==> src/rtl/serial_tx_pkg.sv <==
// ============================================================================
//  serial_tx_pkg : shared types and constants for the serial_tx_8 word shifter
//  Revision      : 1.0
// ============================================================================
`default_nettype none

package serial_tx_pkg;

    typedef enum logic [0:0] {
        IDLE  = 1'b0,
        SHIFT = 1'b1
    } tx_state_e;

    localparam int DEFAULT_WIDTH = 8;

    // A one-bit word still needs a one-bit counter register.
    function automatic int cnt_width(input int width);
        return (width > 1) ? $clog2(width) : 1;
    endfunction

endpackage

`default_nettype wire

==> src/rtl/tx_bit_counter.sv <==
// ============================================================================
//  tx_bit_counter : loadable down-counter that tracks bits left in a word
//  Revision       : 1.0
// ============================================================================
`default_nettype none

module tx_bit_counter #(
    parameter int WIDTH = 3
) (
    input  logic             c,
    input  logic             reset,
    input  logic             load,
    input  logic [WIDTH-1:0] load_value,
    input  logic             dec,
    output logic             zero
);

    logic [WIDTH-1:0] count;

    // Load wins over decrement so a back-to-back word restarts the count.
    always_ff @(posedge c) begin
        if (reset) begin
            count <= '0;
        end else if (load) begin
            count <= load_value;
        end else if (dec && (count != '0)) begin
            count <= count - 1'b1;
        end
    end

    assign zero = (count == '0);

endmodule

`default_nettype wire

==> src/rtl/serial_tx_8.sv <==
// ============================================================================
//  serial_tx_8 : parallel-in, serial-out word transmitter with ready/valid
//  Revision    : 1.0
// ============================================================================
`default_nettype none

module serial_tx_8
    import serial_tx_pkg::*;
#(
    parameter int WIDTH     = DEFAULT_WIDTH,
    parameter int MSB_FIRST = 1
) (
    input  logic             c,
    input  logic             reset,
    input  logic [WIDTH-1:0] din,
    input  logic             valid,
    output logic             ready,
    output logic             sout,
    output logic             busy,
    output logic             last
);

    localparam int             CW       = cnt_width(WIDTH);
    localparam logic [CW-1:0]  LAST_IDX = CW'(WIDTH - 1);

    tx_state_e        state;
    tx_state_e        state_next;
    logic [WIDTH-1:0] shreg;
    logic [WIDTH-1:0] shreg_next;
    logic [WIDTH-1:0] shifted;
    logic             out_bit;
    logic             cnt_zero;
    logic             cnt_dec;
    logic             handshake;

    generate
        if (MSB_FIRST != 0) begin : g_msb_first
            assign out_bit = shreg[WIDTH-1];
            assign shifted = shreg << 1;
        end else begin : g_lsb_first
            assign out_bit = shreg[0];
            assign shifted = shreg >> 1;
        end
    endgenerate

    assign busy      = (state == SHIFT);
    assign ready     = (state == IDLE) || cnt_zero;
    assign last      = busy && cnt_zero;
    assign sout      = busy && out_bit;
    assign handshake = valid && ready;

    always_comb begin
        state_next = state;
        shreg_next = shreg;
        cnt_dec    = 1'b0;
        case (state)
            IDLE: begin
                if (handshake) begin
                    state_next = SHIFT;
                    shreg_next = din;
                end
            end
            SHIFT: begin
                if (handshake) begin
                    shreg_next = din;
                end else if (cnt_zero) begin
                    state_next = IDLE;
                    shreg_next = '0;
                end else begin
                    shreg_next = shifted;
                    cnt_dec    = 1'b1;
                end
            end
            default: begin
                state_next = IDLE;
                shreg_next = '0;
            end
        endcase
    end

    always_ff @(posedge c) begin
        if (reset) begin
            state <= IDLE;
            shreg <= '0;
        end else begin
            state <= state_next;
            shreg <= shreg_next;
        end
    end

    tx_bit_counter #(
        .WIDTH (CW)
    ) u_bit_counter (
        .c          (c),
        .reset      (reset),
        .load       (handshake),
        .load_value (LAST_IDX),
        .dec        (cnt_dec),
        .zero       (cnt_zero)
    );

endmodule

`default_nettype wire

==> config.mk <==
export PLATFORM = asap7
export DESIGN_NAME = serial_tx_8
export DESIGN_NICKNAME = d
export VERILOG_FILES = /design/src/rtl/serial_tx_pkg.sv /design/src/rtl/tx_bit_counter.sv /design/src/rtl/serial_tx_8.sv
export SDC_FILE = /design/constraint.sdc
export NUM_CORES = 1
export LEC_CHECK = 0
export ABC_AREA = 1
export BUFFER_PORTS_ARGS = -buffer_cell BUFx4_ASAP7_75t_R
export CAP_MARGIN = 5
export CORE_ASPECT_RATIO = 1.5
export CORE_UTILIZATION = 45
export CORNER = TC
export DETAILED_ROUTE_END_ITERATION = 8
export PLACE_DENSITY = 0.8
export SLEW_MARGIN = 20
export SYNTH_ARGS = -nofsm -noshare
export SYNTH_HDL_FRONTEND = slang
export SYNTH_HIERARCHICAL = 1
export SYNTH_MINIMUM_KEEP_SIZE = 0
export SYNTH_SLANG_ARGS = --single-unit
==> constraint.sdc <==
# times in ps, capacitances in fF
create_clock -name c -period 224 [get_ports c]
set_input_delay 22.4 -clock c [delete_from_list [all_inputs] [get_ports c]]
set_output_delay 22.4 -clock c [all_outputs]
set_load 1 [all_outputs]
==> results.toml, run 1 <==
[outcome]
status = "finished, final reports clean"

[final_layout]
area_growth_pct = 33.82
fin_nets = 130
drive_above_1_share = 0.3729
layout_commonest_cell = "AOI21x1"
final_cell_mix = "AOI21x1, INVx1, DFFHQNx1, BUFx4, NAND2x1"
num_antenna_cells = 0
final_core_util = 0.6222

[synth]
synth_comb_area_leader = "compound AO/OA/AOI/OAI gates"
synthSimpleGateAreaFrac = 0.1942
synth_top_area_share = 0.3170
yosys.area.top_type = "DFFHQNx1"
synth_xor_area_frac = 0
ys_types = 16
syn_inst = 91
yosysSeqAreaShare = 0.3170
synth_warnings = 33
synth_compound_area_frac = 0.3699
syn-cell-area_um2 = 11.04
ys_ff_latch = 12
synthTopCellsByArea = "DFFHQNx1, AOI21x1, OAI21x1"
synth_area_per_cell_um2 = 0.1213
yosys.area_share.adder = 0

[drt]
m2Wirelength_um = 55
ant_nets = 0
dr.pass1.iters = 2
wl_m3_um = 83
wirelength_um = 162
routedWlPerCell_um = 1.000
topRoutingLayerUsed = "M5"
drt-vias-per-instance = 4.790
route.m4.wl_um = 11
dr_total_vias = 776
post-route-drc-count = 0
detail_route.iter0.violations = 3

[floorplan]
core_um2 = 23.74
rows = 22
design.die.area_um2 = 48.74
die_y_um = 8.065
initial_core_util = 0.4650
io_pins = 15
die_w_um = 6.043

[power_and_ir_drop]
swShare = 0.3349
powerDensity_nw_per_um2 = 12030
power_mw = 0.1777
vdd_drop_max_mv = 4.006
combinationalPowerShare = 0.341
clockPowerShare = 0.248
power.leakage_nw = 11.37
p_sw_mw = 0.05950
pwr-share-seq = 0.411
internal_power_mw = 0.1182

[sta]
setup_viol = 0
slew_violations = 0
skew_ps = 2.652
hold_viol = 0
rsz0062_at_grt = "true"
setup_ws_ps = 5.411
fin_crit_sh = 0.9758
fmax_mhz = 4575
worstMarginPinSlew_ps = 97.88
min_period_ps = 218.6
slew_headroom = 0.6941

[clock_tree]
root_buffer = "BUFx2"
clk_latency_ps = 42
clk_pin_slew_ps = 24
cts_tree = "done"
htree_levels = 1
cts_buffer_depth = 2
clock-sinks = 12
cts_buffers = 3

[setup_path]
required_ps = 202
critical_path.startpoint_type = "register"
crit_type = "reg -> out"
worstPathMaxFanout = 3
arrival_ps = 196
end_kind = "output pin"
r2r_cells = 8

[worst_hold_path]
hp-class = "in -> reg"
hold_depth = 3

[global_route]
gr-total-overflow = 0
grt_max_degree = 9
grtUsageTotal = 0.05004
grt_pass1_vias = 826
grt_pass1_wl_um = 308

[placed_design]
io_buffers = 14
routabilityCongestion = 0.4630
dp_hpwl_um = 135.8
pre_cts_slack_ps = 0.8631

[flow_run]
maxCapViolCount = 0
-- kinds of logic after synthesis --
| logic type | Yosys count |
|---|---|
| AO/OA/AOI/OAI | 36 |
| buffers and inverters | 21 |
| flip-flops | 12 |
| other | 1 |
| AND/OR/NAND/NOR | 21 |
-- flip-flops by register name, indices dropped and copies added (netlist names) --
register / cells
u_bit_counter/count: 3
shreg: 8
busy: 1
-- power groups by stage --
stage | Clock [mW] | Combinational [mW] | Sequential, mW
finish | 0.0441 | 0.0605 | 0.0730
global route | 0.0464 | 0.0638 | 0.0733
CTS | 0.0440 | 0.0594 | 0.0731
detailed placement | 0 | 0.0558 | 0.0756
global placement | 0 | 0.0551 | 0.0755
floorplan | 0 | 0.0433 | 0.0753
-- path summary, 6_finish.rpt --
| check | start | to | slack (ps) |
|---|---|---|---|
| hold reg to reg | shreg[1] | shreg[2] | 69 |
| setup reg to reg | u_bit_counter/count[1] | shreg[7] | 7 |
| setup / recovery | u_bit_counter/count[1] | last | 5 |
| hold / removal | din[4] | shreg[4] | 9 |
-- layer usage --
layer	vias up	track usage
M1	338	-
M2	399	0.09393
M3	29	0.09626
M4	10	0.01980
M5	0	0.03571
M6	0	0
M7	-	0
-- final cells by class --
cell class	instances	area [µm²]
Inverter	20	1.035
Sequential cell	12	3.499
Tie cell	3	0.1312
Tap cell	44	1.283
Fill cell	135	8.967
Multi-Input combinational cell	57	6.284
Timing Repair Buffer	22	2.202
Clock buffer	4	0.3353
-- cells in the mapped netlist, drive strengths merged --
library cell	number
AOI21	21
INV	20
DFFHQN	12
NAND2	12
OAI21	8
NOR2	6
OA21	6
AND2	2
AO21	1
BUF	1
NAND3	1
TIEHI	1
-- per-stage QoR --
stage | cells | hold slack (ps) | instance area (µm²) | setup TNS [ps]
floorplan | 93 | 17.11 | 11.18 | 0
global placement | 153 | 43.57 | 13.95 | 0
detailed placement | 153 | 44.19 | 13.95 | 0
CTS | 161 | 9.416 | 14.65 | 0
global route | 162 | 7.639 | 14.77 | -0.6212
finish | 162 | 9.105 | 14.77 | 0
-- critical path, stage by stage (launching register included) --
cell,delay (ps)
DFFHQNx1,66
NAND2x2,24
NOR2x2,19
INVx2,14
NOR2x1,12
BUFx4f,19
-- timing repair --
action	CTS	global route
setup endpoints to repair	2	2
cloned	0	0
pin swaps	2	1
endpoints found under the hold margin	2	0
setup buffers	3	1
hold buffers	1	0
resized for setup	2	2
Note: power is estimated with default switching activity, not from simulation.
==> run 2, diff against run 1 <==
CORE_ASPECT_RATIO = default   (was 1.5)
PLACE_DENSITY = 0.81   (was 0.8)
SYNTH_HIERARCHICAL = default   (was 1)
SYNTH_MINIMUM_KEEP_SIZE = default   (was 0)
==> run 2 against run 1 <==
Against the previous run:
- cell count decreased by 18%
- first-iteration DRC count is 100% lower
- combinational power decreased by 15%
- core utilization shrank 2.9 points
- clock-buffer cell count is the same
- worst hold slack worse by 3.8 ps
- synthesized cell count down 12%
- clock power barely moved
- design area down 12%
- clock skew about the same
- non-clock buffer count down 3
- critical path type unchanged
- critical endpoint unchanged
- largest cell class unchanged
- largest power group unchanged
==> results.toml, run 2 <==
[sta]
slew_headroom = 0.7503
setup_viol = 0
skew_ps = 2.635
rsz0062_at_grt = "false"
slew_violations = 0
fmax_mhz = 4718
hold_viol = 0
setup_ws_ps = 12.04
min_period_ps = 212.0
worstMarginPinSlew_ps = 79.90
fin_crit_sh = 0.9462
fin_setup_tns_ps = 0

[clock_tree]
root_buffer = "BUFx2"
cts_tree = "done"
cts_resized = 0
cts_post_setup_buffers_inserted = 1
cts_hold_buf = 0
cts_buffer_depth = 2
clk_pin_slew_ps = 24
clk_latency_ps = 41
clock-sinks = 12
cts_buffers = 3
htree_levels = 1

[synth]
syn_inst = 80
synthArstFlopShare = 0
syn-cell-area_um2 = 10.35
yosysSeqAreaShare = 0.3380
ys_ff_latch = 12
synth_warnings = 1
synth_area_per_cell_um2 = 0.1294
yosys.area.top_type = "DFFHQNx1"
synthFlopType = "DFFHQNx1"
synth_commonest_cells = "AOI21x1, DFFHQNx1, INVx1"
synth_top_area_share = 0.3380
synth_nets = 91
ys_types = 19
synthTopCellsByArea = "DFFHQNx1, AOI21x1, NAND2x1"
yosysMostFrequentCell = "AOI21x1"

[floorplan]
core_um2 = 21.81
die_y_um = 6.796
rows = 17
io_pins = 15
initial_core_util = 0.4746
design.die.area_um2 = 46.19
die_w_um = 6.796

[final_layout]
largest_register_ffs = 8
final_core_util = 0.5936
final_cell_mix = "AOI21x1, BUFx4, INVx1, DFFHQNx1, NAND2x1"
area_growth_pct = 25.07
num_antenna_cells = 0
layout_commonest_cell = "AOI21x1"
fin_nets = 111
drive_above_1_share = 0.3030
regMostFlops = "shreg"
nFillCells = 124

[placed_design]
io_buffers = 14
dp_hpwl_um = 126.8
pre_cts_slack_ps = 14.02
routabilityCongestion = 0.4583

[drt]
wirelength_um = 157
post-route-drc-count = 0
routedWlPerCell_um = 1.180
detail_route.iter0.violations = 0
ant_nets = 0
dr_total_vias = 704
drt-vias-per-instance = 5.293
dr.pass1.iters = 1

[worst_hold_path]
hp-class = "in -> reg"

[global_route]
grtUsageTotal = 0.05173
grt_pass1_vias = 731
grt_pass1_wl_um = 286
gr-total-overflow = 0
grt_max_degree = 16

[setup_path]
arrival_ps = 190
crit_path_end = "last"
worstPathMaxFanout = 3
critical_path.startpoint_type = "register"
required_ps = 202
rrSetupSlack_ps = 24
crit_type = "reg -> out"
end_kind = "output pin"
r2r_cells = 6
cp-startpoint = "u_bit_counter.count[1]"
worstReg2RegStart = "busy"
regToRegEndpoint = "u_bit_counter.count[2]"

[power_and_ir_drop]
vdd_drop_max_mv = 4.361
power.leakage_nw = 9.842
power_mw = 0.1694
powerDensity_nw_per_um2 = 13090

[outcome]
status = "finished, final reports clean"

[flow_run]
maxCapViolCount = 0
==> run 2: per-layer routing <==
layer,global-route usage,vias to the layer above,routed length (µm)
M1,-,294,-
M4,0.01716,12,11
M6,0,0,0
M2,0.09845,364,57
M5,0.03415,0,8
M7,0,-,0
M3,0.1040,34,79
==> run 2: kinds of logic (layout without fill, tap and decap cells) <==
kind of cell / count (synthesis) / after routing / share of synthesized area
AO/OA/AOI/OAI: 32 / 32 / 0.3493
buffers and inverters: 19 / 38 / 0.1437
flip-flops: 12 / 12 / 0.3380
AND/OR/NAND/NOR: 17 / 17 / 0.1690
==> run 2: worst min-delay path by stage <==
stage	startpoint	end	depth (start not counted)
after detailed placement	reset	shreg[0]	2
final	reset	shreg[0]	2
after floorplan	din[1]	shreg[1]	2
after CTS	reset	shreg[0]	2
after global routing	reset	shreg[0]	2
after global placement	reset	shreg[0]	2
==> run 2: stage by stage <==
step	hold WS [ps]	instance area (µm²)	std cells
floorplan	31.85	10.35	80
global placement	53.31	12.52	128
detailed placement	53.31	12.52	128
CTS	4.170	12.95	133
global route	4.516	12.95	133
finish	5.277	12.95	133
==> run 2: critical path: stages, from the launching register on <==
cell and delay, ps:
DFFHQNx1 58, BUFx3 27, NAND3x1 23, NOR2x1 14, BUFx4 27
==> run 2: power breakdown <==
group          internal [mW]  leakage (nW)  total [mW]  switching (mW)
clock                 0.0219         0.341      0.0438          0.0220
sequential            0.0704          2.73      0.0742         0.00378
combinational         0.0220          6.77      0.0514          0.0293
==> run 2: area by class of cell <==
type | instances | area [µm²] | share of cell area
clock buffers | 4 | 0.3353 | 0.02590
inverters | 15 | 0.8894 | 0.06869
multi-input cells | 49 | 5.365 | 0.4144
flip-flops and latches | 12 | 3.499 | 0.2703
well taps | 34 | 0.9914 | 0.07658
repair buffers | 19 | 1.866 | 0.1441
